==> src/rtl/icescon_master.sv <==
// ICE-bus initiator: turns single host commands into ICE write/read cycles,
// with optional read-back verify and bounded retry on mismatch.
module icescon_master #(
    parameter int SETUP_CYC   = 1,
    parameter int WR_LOW_CYC  = 2,
    parameter int SYNC_CYC    = 3,
    parameter int RD_WAIT_CYC = 1,
    parameter int MAX_RETRY   = 2
) (
    input  logic        FCLKRT,
    input  logic        SYSRSOUTB,
    input  logic        CMD_REQ,
    input  logic        CMD_WRITE,
    input  logic        CMD_VERIFY,
    input  logic [31:0] CMD_ADDR,
    input  logic [31:0] CMD_WDATA,
    output logic        CMD_ACK,
    output logic [31:0] CMD_RDATA,
    output logic        CMD_ERR,
    output logic        BUSY,
    output logic [31:0] ICEIFA,
    output logic [31:0] ICEDI,
    output logic        ICEWR,
    input  logic [31:0] ICEDOP
);

    localparam int MAX_AB = (SETUP_CYC > WR_LOW_CYC) ? SETUP_CYC : WR_LOW_CYC;
    localparam int MAX_CD = (SYNC_CYC > RD_WAIT_CYC) ? SYNC_CYC : RD_WAIT_CYC;
    localparam int MAX_PH = (MAX_AB > MAX_CD) ? MAX_AB : MAX_CD;
    localparam int CW     = (MAX_PH < 2) ? 1 : $clog2(MAX_PH);

    typedef enum logic [2:0] {
        IDLE, SETUP, WRLOW, HOLD, SYNC, RDWAIT, SAMPLE, DONE
    } state_t;

    state_t        state, state_nxt;
    logic [CW-1:0] cnt, cnt_nxt;
    logic [2:0]    retry, retry_nxt;
    logic          is_wr, is_wr_nxt;
    logic          is_vf, is_vf_nxt;
    logic [31:0]   addr, addr_nxt;
    logic [31:0]   wdata, wdata_nxt;
    logic [31:0]   rdata_nxt;
    logic          err_nxt;
    logic          drive_a, drive_d;

    always_comb begin
        state_nxt = state;
        cnt_nxt   = cnt;
        retry_nxt = retry;
        is_wr_nxt = is_wr;
        is_vf_nxt = is_vf;
        addr_nxt  = addr;
        wdata_nxt = wdata;
        rdata_nxt = CMD_RDATA;
        err_nxt   = 1'b0;
        unique case (state)
            IDLE: begin
                if (CMD_REQ) begin
                    addr_nxt  = CMD_ADDR & ~32'h3;
                    wdata_nxt = CMD_WDATA;
                    is_wr_nxt = CMD_WRITE;
                    is_vf_nxt = CMD_VERIFY & CMD_WRITE;
                    if (CMD_WRITE) begin
                        state_nxt = SETUP;
                        cnt_nxt   = CW'(SETUP_CYC - 1);
                    end else begin
                        state_nxt = RDWAIT;
                        cnt_nxt   = CW'(RD_WAIT_CYC - 1);
                    end
                end
            end
            SETUP: begin
                if (cnt == '0) begin
                    state_nxt = WRLOW;
                    cnt_nxt   = CW'(WR_LOW_CYC - 1);
                end else begin
                    cnt_nxt = cnt - CW'(1);
                end
            end
            WRLOW: begin
                if (cnt == '0) state_nxt = HOLD;
                else           cnt_nxt   = cnt - CW'(1);
            end
            HOLD: begin
                if (is_vf) begin
                    state_nxt = SYNC;
                    cnt_nxt   = CW'(SYNC_CYC - 1);
                end else begin
                    state_nxt = DONE;
                end
            end
            SYNC: begin
                if (cnt == '0) begin
                    state_nxt = RDWAIT;
                    cnt_nxt   = CW'(RD_WAIT_CYC - 1);
                end else begin
                    cnt_nxt = cnt - CW'(1);
                end
            end
            RDWAIT: begin
                if (cnt == '0) state_nxt = SAMPLE;
                else           cnt_nxt   = cnt - CW'(1);
            end
            SAMPLE: begin
                rdata_nxt = ICEDOP;
                if (!is_wr || ICEDOP == wdata) begin
                    state_nxt = DONE;
                end else if (retry < 3'(MAX_RETRY)) begin
                    retry_nxt = retry + 3'd1;
                    state_nxt = SETUP;
                    cnt_nxt   = CW'(SETUP_CYC - 1);
                end else begin
                    state_nxt = DONE;
                    err_nxt   = 1'b1;
                end
            end
            DONE: begin
                state_nxt = IDLE;
                retry_nxt = 3'd0;
            end
            default: state_nxt = IDLE;
        endcase
    end

    // Bus outputs are decoded from the next state so every pin comes straight off a flop.
    assign drive_a = (state_nxt == SETUP) || (state_nxt == WRLOW) || (state_nxt == HOLD) ||
                     (state_nxt == RDWAIT) || (state_nxt == SAMPLE);
    assign drive_d = (state_nxt == SETUP) || (state_nxt == WRLOW) || (state_nxt == HOLD);

    always_ff @(posedge FCLKRT) begin
        if (!SYSRSOUTB) begin
            state     <= IDLE;
            cnt       <= '0;
            retry     <= 3'd0;
            is_wr     <= 1'b0;
            is_vf     <= 1'b0;
            ICEWR     <= 1'b1;
            ICEIFA    <= '0;
            ICEDI     <= '0;
            CMD_ACK   <= 1'b0;
            CMD_ERR   <= 1'b0;
            CMD_RDATA <= '0;
            BUSY      <= 1'b0;
        end else begin
            state     <= state_nxt;
            cnt       <= cnt_nxt;
            retry     <= retry_nxt;
            is_wr     <= is_wr_nxt;
            is_vf     <= is_vf_nxt;
            ICEWR     <= (state_nxt != WRLOW);
            ICEIFA    <= drive_a ? addr_nxt : '0;
            ICEDI     <= drive_d ? wdata_nxt : '0;
            CMD_ACK   <= (state_nxt == DONE);
            CMD_ERR   <= err_nxt;
            CMD_RDATA <= rdata_nxt;
            BUSY      <= (state_nxt != IDLE);
        end
    end

    // Command payload only changes on accept, so it needs no reset.
    always_ff @(posedge FCLKRT) begin
        addr  <= addr_nxt;
        wdata <= wdata_nxt;
    end

endmodule
==> config.mk <==
export PLATFORM = asap7
export DESIGN_NAME = icescon_master
export DESIGN_NICKNAME = d
export VERILOG_FILES = /design/src/rtl/icescon_master.sv
export SDC_FILE = /design/constraint.sdc
export NUM_CORES = 1
export LEC_CHECK = 0
export ABC_AREA = 0
export BUFFER_PORTS_ARGS = -buffer_cell BUFx2_ASAP7_75t_R
export CAP_MARGIN = 20
export CORE_MARGIN = 1.2
export CORE_UTILIZATION = 57
export CORNER = BC
export CTS_BUF_LIST = BUFx8_ASAP7_75t_R BUFx16f_ASAP7_75t_R
export CTS_CLUSTER_DIAMETER = 10
export CTS_CLUSTER_SIZE = 25
export DETAILED_ROUTE_END_ITERATION = 6
export PLACE_DENSITY_LB_ADDON = 0.12
export SYNTH_ARGS = -nofsm -noshare
export SYNTH_HDL_FRONTEND = slang
export SYNTH_SLANG_ARGS = --single-unit
==> constraint.sdc <==
# times in ps, capacitances in fF
create_clock -name FCLKRT -period 355 [get_ports FCLKRT]
set_input_delay 17.75 -clock FCLKRT [delete_from_list [all_inputs] [get_ports FCLKRT]]
set_output_delay 17.75 -clock FCLKRT [all_outputs]
set_load 1 [all_outputs]
# Word-level counts from Yosys, hierarchy flattened
# Index checks and enable logic that the tools add are counted.
[op_classes] add_sub_neg=2 mul=0 div=0 magnitude_cmp=1 eq_ne=20 shifts=0 mux=26 bitwise_logic=3 reduce_logical=18
[ops] cell="$mux W32" count=4
[ops] cell="$eq A32 B32 Y1" count=1
[ops] cell="$mux W3" count=10
[ops] cell="$pmux W3 S8" count=1
[ops] cell="$eq A3 B3 Y1 const B" count=7
[ops] cell="$mux W2" count=8
[ops] cell="$eq A3 B2 Y1 const B" count=4
[ops] cell="$pmux W2 S6" count=1
[ops] cell="$ne A2 B2 Y1 const B" count=5
[ops] cell="$eq A3 B1 Y1 const B" count=2
[ops] cell="$pmux W3 S2" count=1
[ops] cell="$reduce_and A2 Y1" count=3
[ops] cell="$reduce_and A6 Y1" count=1
[ops] cell="$reduce_bool A6 Y1" count=1
[ops] cell="$logic_or A1 B1 Y1" count=5
[ops] cell="$add A3 B1 Y3 const B" count=1
[ops] cell="$logic_not A3 Y1" count=1
[ops] cell="$lt A3 B2 Y1 const B" count=1
[ops] cell="$ne A3 B2 Y1 const B" count=1
[ops] cell="$reduce_and A3 Y1" count=1
[ops] cell="$reduce_bool A3 Y1" count=1
[ops] cell="$reduce_or A3 Y1" count=1
[ops] cell="$logic_not A2 Y1" count=1
[ops] cell="$not A1 Y1" count=2
[ops] cell="6 further kinds" count=6
[word_totals] reg_bits=174 latchBits=0 mem_bits_rw=0 rom_bits=0 in_bits=101 out_inout_bits=100 word_cells=84 mem_count=0

# Logic depth before layout (Yosys ltp)
# Gate-level depths: netlist of the first run.
[depth] ltp_word=10 depth_mapped=9 ltp_nobuf=6

# Worst setup path before layout of the first run
# Ideal clock, no wire load.
[synth_timing] path_kind="reg2reg" from="register wdata[14]" to="register ICEIFA[24]" setup_ps=10.1 t_arrival_ps=214.4 required_time_ps=344.9 path_slack_ps=130.5 stages_incl_launch_ff=8 path_buffers=1 period_less_slack_ps=224.5 path_cell_list="DFFHQNx1 -> XNOR2x1 -> OR4x1 -> OR4x1 -> OR3x1 -> AO221x2 -> BUFx6f -> OA211x2"
[synth_via] elab_chain_len=10 word_cells_on_any_way=14 classes_between="eq/ne: 6; mux: 2; reduce/logical: 6"
[synth_rtl] item="start, declared" line="42" rtl="logic [31:0] wdata, wdata_nxt;"
[synth_rtl] item="start signal, assigned" line="164" rtl="wdata <= wdata_nxt;"
[synth_rtl] item="$eq A32 B32 Y1 *" line="107" rtl="if (!is_wr || ICEDOP == wdata) begin"
[synth_rtl] item="$logic_or A1 B1 Y1 *" line="107"
[synth_rtl] item="$mux W3 *" line="107"
[synth_rtl] item="$pmux W3 S8 *" line="57" rtl="unique case (state)"
[synth_rtl] item="$eq A3 B1 Y1 or $eq A3 B2 Y1 (tied branches)" line="127" rtl="assign drive_a = (state_nxt == SETUP) || (state_nxt == WRLOW) || (state_nxt == HOLD) ||"
[synth_rtl] item="$logic_or A1 B1 Y1 (3 in a row)" line="127"
[synth_rtl] item="$logic_or A1 B1 Y1 *" line="128" rtl="(state_nxt == RDWAIT) || (state_nxt == SAMPLE);"
[synth_rtl] item="$reduce_and A2 Y1 (no line) *"
[synth_rtl] item="end signal, assigned" line="152" rtl="ICEIFA <= drive_a ? addr_nxt : '0;"
[synth_rtl] item="end, declared" line="21" rtl="output logic [31:0] ICEIFA,"
# Mark *: on every way between the ends. The rest lies on a longest branch, timed or not.
# A chain may end at the register's enable or synchronous reset.

# Final worst setup path of the first run
[layout_timing] from="register wdata[1]" to="register ICEDI[4]"
[layout_via] elab_chain_len=8 word_cells_on_any_way=10 classes_between="eq/ne: 4; mux: 2; reduce/logical: 4"
[layout_rtl] item="$eq A32 B32 Y1 *" line="107"
[layout_rtl] item="$logic_or A1 B1 Y1 *" line="107"
[layout_rtl] item="$mux W3 *" line="107"
[layout_rtl] item="$pmux W3 S8 *" line="57"
[layout_rtl] item="$eq A3 B1 Y1 or $eq A3 B2 Y1 (tied branches)" line="129" rtl="assign drive_d = (state_nxt == SETUP) || (state_nxt == WRLOW) || (state_nxt == HOLD);"
[layout_rtl] item="$logic_or A1 B1 Y1" line="129"
[layout_rtl] item="$logic_or A1 B1 Y1 *" line="129"
[layout_rtl] item="$reduce_and A2 Y1 (no line) *"
[layout_rtl] item="end signal, assigned" line="153" rtl="ICEDI <= drive_d ? wdata_nxt : '0;"
[layout_rtl] item="end, declared" line="22" rtl="output logic [31:0] ICEDI,"
# Marked as above.

==> results of run 1 <==
worst max-delay path by stage:
stage	end	depth (start not counted)	slack (ps)
finish	ICEDI[4]	7	57
detailed placement	ICEDI[15]	7	69
floorplan	ICEIFA[24]	7	131
CTS	ICEWR	7	65
global placement	ICEWR	7	69
global route	ICEWR	7	53
layer usage:
metal | vias to the layer above | GRT usage | share of wire
M6 | 0 | 0 | 0
M7 | - | 0 | 0
M5 | 0 | 0.04663 | 0.056
M3 | 598 | 0.2389 | 0.49
M2 | 4217 | 0.2546 | 0.34
M1 | 3124 | - | -
M4 | 137 | 0.04333 | 0.11
through the flow:
stage | instance area [µm²] | util
final | 138.8 | 0.8195
after global routing | 138.8 | 0.8195
after CTS | 134.8 | 0.7958
after detailed placement | 112.6 | 0.6647
after global placement | 112.6 | 0.6647
after floorplan | 98.47 | -
cells by family after synthesis:
group,share of synthesized area
flip-flops,0.5153
AND/OR/NAND/NOR,0.1315
buffers and inverters,0.09046
AO/OA/AOI/OAI,0.2058
XOR/XNOR,0.05567
adder cells (fa/ha/maj),0.001333
worst max-delay path: cells and delay by family (launching register included):
| family | cells | cell delay, ps |
|---|---|---|
| flip-flops | 1 | 46 |
| AO/OA/AOI/OAI | 2 | 81 |
| XOR/XNOR | 1 | 20 |
| AND/OR/NAND/NOR | 3 | 84 |
| buffers and inverters | 1 | 37 |
synth_stat cells, drive strengths merged (2+ instances only):
| library cell | count |
|---|---|
| NAND2 | 65 |
| OR3 | 5 |
| BUF | 49 |
| AND3 | 40 |
| OA211 | 70 |
| XNOR2 | 32 |
| NOR2 | 15 |
| AOI221 | 2 |
| AO21 | 41 |
| INV | 110 |
| AND2 | 5 |
| OAI21 | 4 |
| OR5 | 2 |
| DFFHQN | 174 |
| OA21 | 63 |
| OR4 | 7 |
| AO221 | 2 |
power by group:
part	total [mW]	switching (mW)	leakage [nW]	internal, mW
clock network	0.901	0.332	7.53	0.569
logic	1.65	0.774	54.1	0.876
registers	1.45	0.162	27.3	1.28
total	4.00	1.27	88.9	2.73
final cells by class:
class,instances,share of cell area
Timing Repair Buffer,461,0.2439
Tap cell,96,0.02017
Clock buffer,23,0.05001
Multi-Input combinational cell,365,0.2801
Inverter,110,0.03477
Sequential cell,174,0.3656
Clock inverter,9,0.005463
state kept, by name (all words and copies together), names as in the netlist, 2 cells and up:
| register | count |
|---|---|
| ICEDI | 32 |
| retry | 3 |
| state | 3 |
| CMD_RDATA | 32 |
| cnt | 2 |
| addr | 32 |
| wdata | 32 |
| ICEIFA | 32 |
==> impl_metrics.py, run 1 <==
metrics = {
    "outcome": {
        "outcome": "finished clean",
    },
    "layout": {
        "synthToLayoutAreaGrowth_pct": 40.94,
        "fillers": 708,
        "layout-drive-gt1-share": 0.5648,
        "fin_cells": 1238,
        "multi_input_area_um2": 38.87,
        "seq_area_um2": 50.74,
        "final_cell_mix": "BUFx2 (452), DFFHQNx1 (174), INVx1 (110)",
        "n_antenna_cell": 0,
        "mostFrequentLayoutCell": "BUFx2",
        "nNetsFinal": 1230,
    },
    "setup_path": {
        "cp-start-kind": "flip-flop",
        "worst-path-max-fanout": 41,
        "cpPeakStageDelay_ps": 54,
        "r2r_end": "ICEDI[4]",
        "worstSetupPathType": "reg -> reg",
        "ff2ff_setup_slack_ps": 57,
        "cp_data_required_time_ps": 407,
        "crit_chain": "XNOR2x1, OR4x1, OR5x1, OA31x2, OA21x2, BUFx6f, AND3x1",
        "crit_slowest_cell": "OA21x2",
        "startpoint": "wdata[1]",
        "r2r_cells": 7,
        "worstPathArrival_ps": 350,
        "r2r_start": "wdata[1]",
        "setup.worst_path.end_class": "flip-flop",
    },
    "cts": {
        "ctsLongestPathBuffers": 2,
        "tritoncts": "done",
        "clkTransAtPathRegs_ps": 10,
        "clockRootBuffer": "BUFx8",
        "hold_buffers": 199,
        "h-tree-depth": 4,
        "cts_setup_buffers": 0,
        "insertion_delay_ps": 60,
        "clock-sinks": 174,
        "cts_inserted_buffers": 17,
        "cts_resized": 0,
    },
    "sta": {
        "timing.hold.ws_ps": 2.451,
        "relSlewSlack": 0.3269,
        "period_share": 0.8400,
        "finalHoldViolCount": 0,
        "setup_violations": 0,
        "tns_ps": 0,
        "clock.fmax_ghz": 3.354,
        "layout_setup_ws_ps": 56.81,
        "clock-skew-final_ps": 5.616,
        "tightest_slew_ps": 215.4,
        "rsz0062_at_grt": "false",
        "period_needed_ps": 298.2,
        "drv_slew": 0,
    },
    "synth": {
        "synth_top_cell_by_area": "DFFHQNx1",
        "syn_area_per_cell_um2": 0.1411,
        "synthArstFlopShare": 0,
        "syn_inst": 698,
        "ys_types": 35,
        "synth_nets": 799,
        "synth-seq-cells": 174,
        "synth_ff_type": "DFFHQNx1",
        "ys_seq_area_frac": 0.5153,
        "yosysTopAreaCellShare": 0.5153,
        "synth_area_um2": 98.47,
        "synthTopCellsByArea": "DFFHQNx1 (52%), OA211x2 (8.3%), OA21x2 (6.5%), NAND2x1 (5.8%), INVx1 (4.8%)",
        "yosysWarningCount": 1,
    },
    "global_routing": {
        "grt.total_usage": 0.1192,
        "grt_start_max_net_pins": 115,
        "grt_pass1_wl_um": 3712,
        "grt-ovfl-total": 0,
        "grt_pass1_vias": 7571,
    },
    "route": {
        "vias": 8076,
        "drt-m2-wl_um": 863,
        "m4_wirelength_um": 285,
        "firstDrtPassIters": 4,
        "wl_m3_um": 1224,
        "final_antenna_net_count": 0,
        "drt_iter0_markers": 178,
        "avgViaCountPerCell": 6.523,
        "remaining_drc_errors": 0,
        "wl_per_cell_um": 2.032,
        "wl_um": 2515,
    },
    "floorplan": {
        "start_util": 0.5814,
        "io_pins": 201,
        "core-area_um2": 169.4,
        "die_area_um2": 241.6,
        "die_w_um": 15.54,
        "die_y_um": 15.54,
        "core.rowCount": 48,
    },
    "power_and_ir_drop": {
        "p_total_mw": 3.997,
        "leakage_nw": 88.88,
        "power_density_mw_per_mm2": 28800,
        "peakVddDrop_mv": 9.464,
    },
    "run": {
        "drv_cap": 0,
    },
    "placed_design": {
        "gp_congestion": 0.5821,
        "dp_hpwl_um": 1543,
        "place_ws_ps": 69.39,
        "io_buffer_count": 198,
        "placedCellCount": 952,
    },
    "worst_hold_path": {
        "hold_depth": 3,
        "hold_end": "is_wr",
        "hp-class": "in -> reg",
        "min-delay-start": "CMD_WRITE",
    },
}
(Power assumes the default switching activity.)
==> run 2: changes to the inputs <==
Settings changed: ABC_AREA 0 to 1, CORE_UTILIZATION 57 to 55.
Clock period 355 ps to 290 ps, I/O delays scaled along.
==> run 2 against run 1 <==
  * Die area rose by 17%
  * Count of clock-buffer cells in the layout decreased by 4
  * Via count increased by 5.1%
  * Sequential share of layout area decreased by 3.3 points
  * Global-route usage decreased by 1.4 points
  * Final cell count up 16%
  * Critical endpoint is now ICEIFA[4]
  * Largest cell class unchanged
  * Largest power group unchanged
==> impl_metrics.py, run 2 <==
metrics = {
    "cts": {
        "cts_resized": 0,
        "cts_setup_buffers": 0,
        "cts_inserted_buffers": 17,
        "clockRootBuffer": "BUFx8",
        "insertion_delay_ps": 60,
        "ctsLongestPathBuffers": 2,
        "clock-sinks": 174,
        "tritoncts": "done",
        "h-tree-depth": 4,
        "hold_buffers": 227,
        "clkTransAtPathRegs_ps": 13,
    },
    "synth": {
        "yosysTopAreaCellShare": 0.4453,
        "synthTopCellsByArea": "DFFHQNx1 (45%), OA21x2 (11%), INVx1 (9.4%), AO21x1 (5.2%), NOR2x1 (5.2%)",
        "synth_top_cell_by_area": "DFFHQNx1",
        "synth-seq-cells": 174,
        "synthArstFlopShare": 0,
        "synth_most_common_cell": "INVx1",
        "synth_nets": 1005,
        "synth_area_um2": 113.9,
        "yosysWarningCount": 1,
        "ys_types": 26,
        "synth_common_cells": "INVx1 (245), DFFHQNx1 (174), OA21x2 (127)",
        "ys_seq_area_frac": 0.4453,
        "syn_area_per_cell_um2": 0.1260,
        "synth_ff_type": "DFFHQNx1",
        "syn_inst": 904,
    },
    "power_and_ir_drop": {
        "p_total_mw": 4.827,
        "seqPwrFrac": 0.349,
        "peakVddDrop_mv": 10.96,
        "power_switching_mw": 1.650,
        "comb_power_share": 0.438,
        "netSwitchingFraction": 0.3417,
        "internal_power_mw": 3.178,
        "leakage_nw": 94.95,
        "power_density_mw_per_mm2": 31620,
        "clkPwrFrac": 0.213,
    },
    "sta": {
        "finalHoldViolCount": 0,
        "tightest_slew_ps": 137.8,
        "layout_setup_ws_ps": 13.66,
        "tns_ps": 0,
        "period_share": 0.9529,
        "drv_slew": 0,
        "clock.fmax_ghz": 3.619,
        "setup_violations": 0,
        "rsz0062_at_grt": "false",
        "period_needed_ps": 276.3,
        "clock-skew-final_ps": 5.508,
        "timing.hold.ws_ps": 1.249,
        "relSlewSlack": 0.5695,
    },
    "global_routing": {
        "grt_start_max_net_pins": 64,
        "grt_pass1_vias": 8228,
        "grt-ovfl-total": 0,
        "grt_pass1_wl_um": 3833,
        "grt.total_usage": 0.1057,
    },
    "floorplan": {
        "core-area_um2": 200.9,
        "die_w_um": 16.79,
        "start_util": 0.5671,
        "core.rowCount": 52,
        "die_area_um2": 282.0,
        "die_y_um": 16.79,
        "io_pins": 201,
    },
    "route": {
        "remaining_drc_errors": 0,
        "wl_per_cell_um": 1.696,
        "drt_iter0_markers": 59,
        "wl_um": 2434,
        "final_antenna_net_count": 0,
        "avgViaCountPerCell": 5.915,
        "vias": 8488,
        "firstDrtPassIters": 3,
    },
    "placed_design": {
        "dp_hpwl_um": 1557,
        "gp_congestion": 0.5402,
        "placedCellCount": 1175,
        "io_buffer_count": 198,
        "place_ws_ps": 25.36,
    },
    "outcome": {
        "outcome": "finished clean",
    },
    "layout": {
        "multi_input_area_um2": 47.95,
        "n_antenna_cell": 0,
        "final_cell_mix": "BUFx2 (426), INVx1 (246), DFFHQNx1 (174)",
        "mostFrequentLayoutCell": "BUFx2",
        "synthToLayoutAreaGrowth_pct": 33.99,
        "layout-drive-gt1-share": 0.5101,
        "seq_area_um2": 50.74,
        "fin_cells": 1435,
        "fillers": 977,
        "nNetsFinal": 1419,
    },
    "setup_path": {
        "path_delay_family": "buffers and inverters",
        "cp_num_buf_inv": 3,
        "crit_chain": "INVx2, AND3x1, BUFx3, OAI21x1, NAND2x1, AOI21x1, BUFx6f, NOR3x1",
        "startpoint": "state[2]",
        "setup.worst_path.end_class": "flip-flop",
        "worstPathArrival_ps": 321,
        "r2r_cells": 8,
        "cp_data_required_time_ps": 334,
        "cpPeakStageDelay_ps": 52,
        "cp-start-kind": "flip-flop",
        "crit_slowest_cell": "DFFHQNx1",
        "ff2ff_setup_slack_ps": 14,
        "crit_cells": 8,
        "crit_end": "ICEIFA[4]",
        "r2r_start": "state[2]",
        "worst-path-max-fanout": 34,
        "worstSetupPathType": "reg -> reg",
        "r2r_end": "ICEIFA[4]",
    },
    "worst_hold_path": {
        "hp-class": "in -> reg",
    },
    "run": {
        "drv_cap": 0,
    },
}
-- run 2: per-layer routing --
metal / up-vias / GRT usage / wire (µm) / part of all wire
M6: 0 / 0 / 0 / 0
M4: 136 / 0.03313 / 196 / 0.081
M7: - / 0 / 0 / 0
M5: 0 / 0.03392 / 107 / 0.044
M3: 426 / 0.2251 / 1216 / 0.50
M2: 4401 / 0.2209 / 914 / 0.38
M1: 3525 / - / - / -
-- run 2: area by class of cell --
type,instances,share of cell area
inverters,248,0.07134
well taps,104,0.01986
repair buffers,439,0.2120
multi-input cells,438,0.3141
clock buffers,19,0.03801
clock inverters,13,0.01232
flip-flops and latches,174,0.3323
-- run 2: metrics by stage --
stage                 util  area, µm²
finish              0.7599      152.7
global route        0.7599      152.7
CTS                 0.7595      152.6
detailed placement  0.6389      128.4
global placement    0.6389      128.4
floorplan                -      113.9
-- run 2: power by group through the flow --
stage                     registers [mW]  clock network [mW]  logic (mW)
after floorplan                     1.69                   0        1.83
after global placement              1.71                   0        2.02
after detailed placement            1.71                   0        2.03
after CTS                           1.68                1.03        2.12
after global routing                1.70                1.06        2.21
final                               1.68                1.03        2.12
-- run 2: kinds of logic after synthesis --
kind of cell           Yosys count  share of synthesized area
flip-flops                     174                     0.4453
buffers and inverters          292                     0.1338
AND/OR/NAND/NOR                164                     0.1515
AO/OA/AOI/OAI                  216                     0.1877
XOR/XNOR                        58                    0.08164
-- run 2: how the worst min path moves through the flow --
stage	end	slack, ps	cells after the start	startpoint
2_1_floorplan	CMD_RDATA[0]	20	1	ICEDOP[0]
3_3_place_gp	CMD_RDATA[28]	33	2	ICEDOP[28]
3_5_place_dp	CMD_RDATA[5]	33	2	ICEDOP[5]
4_1_cts	wdata[3]	0.08	6	CMD_WDATA[3]
5_1_grt	CMD_RDATA[27]	0.02	4	ICEDOP[27]
6_report	addr[20]	1	6	CMD_ADDR[20]
-- run 2: tightest hold or removal path, stage by stage --
cell,delay (ps)
BUFx2,10
BUFx2,12
BUFx2,12
INVx1,4
OA21x2,16
INVx1,5
==> run 3: changes to the inputs <==
Settings changed: ABC_AREA 1 to unset, CORE_UTILIZATION 55 to 54.
==> run 3 against run 2 <==
  * Critical path depth down 1
  * Non-clock buffer count is 30 higher
  * Worst hold slack improved by 0.53 ps
  * Fmax shrank 0.27%
  * Via count down 5.7%
  * Power increased by 1.2%
  * Count of clock-buffer cells in the layout is 2 higher
  * Utilization is 2.5 points higher
  * First-iteration DRC count rose to 3.7 times the previous value
  * Combinational power fell by 2%
  * Critical path type unchanged
  * Critical endpoint is now ICEIFA[16]
  * Largest power group unchanged
==> impl_metrics.py, run 3 (synthesis gave the netlist of run 1 again) <==
metrics = {
    "outcome": {
        "outcome": "finished clean",
    },
    "floorplan": {
        "die_w_um": 15.90,
        "die_y_um": 15.90,
        "die_area_um2": 252.9,
        "start_util": 0.5536,
        "core-area_um2": 177.9,
        "core.rowCount": 49,
        "io_pins": 201,
    },
    "sta": {
        "tns_ps": 0,
        "period_needed_ps": 277.1,
        "finalHoldViolCount": 0,
        "rsz0062_at_grt": "false",
        "drv_slew": 0,
        "clock-skew-final_ps": 4.784,
        "tightest_slew_ps": 162.6,
        "setup_violations": 0,
        "relSlewSlack": 0.4918,
        "clock.fmax_ghz": 3.609,
        "period_share": 0.9555,
    },
    "layout": {
        "mostFrequentLayoutCell": "BUFx2",
        "post-route-util": 0.7848,
        "final_cell_mix": "BUFx2 (454), DFFHQNx1 (174), INVx1 (111)",
        "nNetsFinal": 1238,
        "fillers": 791,
        "layout-drive-gt1-share": 0.5670,
        "n_antenna_cell": 0,
        "synthToLayoutAreaGrowth_pct": 41.77,
    },
    "cts": {
        "cts_inserted_buffers": 17,
        "tritoncts": "done",
        "insertion_delay_ps": 58,
        "clockRootBuffer": "BUFx8",
        "clkTransAtPathRegs_ps": 10,
        "cts_resized": 0,
        "ctsLongestPathBuffers": 2,
        "clock-sinks": 174,
        "cts_setup_buffers": 0,
        "h-tree-depth": 4,
    },
    "setup_path": {
        "cp_num_buf_inv": 3,
        "worstPathArrival_ps": 326,
        "worst-path-max-fanout": 60,
        "cp-start-kind": "flip-flop",
        "cpPeakStageDelay_ps": 51,
        "crit_chain": "INVx2, OR3x4, BUFx6f, BUFx3, NAND2x1, OA21x2, OA211x2",
        "worstSetupPathType": "reg -> reg",
        "cp_data_required_time_ps": 339,
        "setup.worst_path.end_class": "flip-flop",
        "path_delay_family": "buffers and inverters",
        "crit_slowest_cell": "BUFx3",
    },
    "power_and_ir_drop": {
        "leakage_nw": 89.43,
        "peakVddDrop_mv": 13.59,
        "comb_power_share": 0.425,
        "internal_power_mw": 3.333,
        "power_density_mw_per_mm2": 35010,
        "seqPwrFrac": 0.361,
        "power_switching_mw": 1.555,
        "netSwitchingFraction": 0.3181,
        "clkPwrFrac": 0.213,
    },
    "route": {
        "avgViaCountPerCell": 6.415,
        "drt-m2-wl_um": 823,
        "drt_iter0_markers": 220,
        "wl_per_cell_um": 1.943,
        "m4_wirelength_um": 310,
        "wl_um": 2425,
        "vias": 8006,
        "final_antenna_net_count": 0,
        "remaining_drc_errors": 0,
        "firstDrtPassIters": 4,
        "wl_m3_um": 1169,
    },
    "global_routing": {
        "grt_pass1_wl_um": 3649,
        "grt_start_max_net_pins": 61,
        "grt.total_usage": 0.1129,
        "grt-ovfl-total": 0,
        "grt_pass1_vias": 7562,
    },
    "run": {
        "drv_cap": 0,
    },
    "worst_hold_path": {
        "hp-class": "in -> reg",
    },
    "placed_design": {
        "gp_congestion": 0.5462,
        "dp_hpwl_um": 1554,
        "io_buffer_count": 198,
    },
}
-- run 3: path summary, 6_finish.rpt --
check	cells past startpoint	slack (ps)	to	start
max	7	13	ICEIFA[16]	state[1]
min	4	2	BUSY	SYSRSOUTB
max reg2reg	7	13	ICEIFA[16]	state[1]
min reg2reg	1	35	addr[0]	addr[0]
-- run 3: area by class of cell --
class / count / area [µm²] / area share
Sequential cell: 174 / 50.74 / 0.3634
Multi-Input combinational cell: 365 / 38.87 / 0.2784
Timing Repair Buffer: 469 / 34.88 / 0.2498
Clock buffer: 21 / 6.299 / 0.04512
Inverter: 110 / 4.826 / 0.03457
Tap cell: 98 / 2.858 / 0.02047
Clock inverter: 11 / 1.137 / 0.008146
-- run 3: through the flow --
step	instances	worst slack, ps	area, µm²	total power [mW]	hold WS [ps]
floorplan	698	65.54	98.47	3.228	19.36
global placement	960	21.25	113.5	3.545	31.45
detailed placement	960	22.92	113.5	3.570	31.62
CTS	1192	24.49	135.5	4.850	-21.07
global route	1248	16.99	139.6	5.021	2.420
finish	1248	12.90	139.6	4.887	1.782
-- run 3: metal layers --
| metal | part of all wire | up-vias | track usage |
|---|---|---|---|
| M1 | - | 3139 | - |
| M2 | 0.34 | 4189 | 0.2353 |
| M3 | 0.48 | 557 | 0.2288 |
| M4 | 0.13 | 121 | 0.05270 |
| M5 | 0.049 | 0 | 0.03483 |
| M6 | 0 | 0 | 0 |
| M7 | 0 | - | 0 |
-- run 3: power groups by stage --
stage                     clock network (mW)  registers (mW)  logic (mW)
after detailed placement                   0            1.79        1.78
after floorplan                            0            1.77        1.46
after global routing                    1.07            1.78        2.17
final                                   1.04            1.77        2.08
after CTS                               1.05            1.76        2.04
after global placement                     0            1.79        1.76
-- run 3: worst register-to-register path, stage by stage, from the launching register on --
cell      delay [ps]
DFFHQNx1          42
INVx2             16
OR3x4             37
BUFx6f            21
BUFx3            100
NAND2x1           15
OA21x2            18
OA211x2           19
-- run 3: repair_timing --
item / in CTS / in global routing
hold buffers: 200 / 56
hold endpoints to repair: 162 / 31
endpoints found under the setup margin: 0 / 0
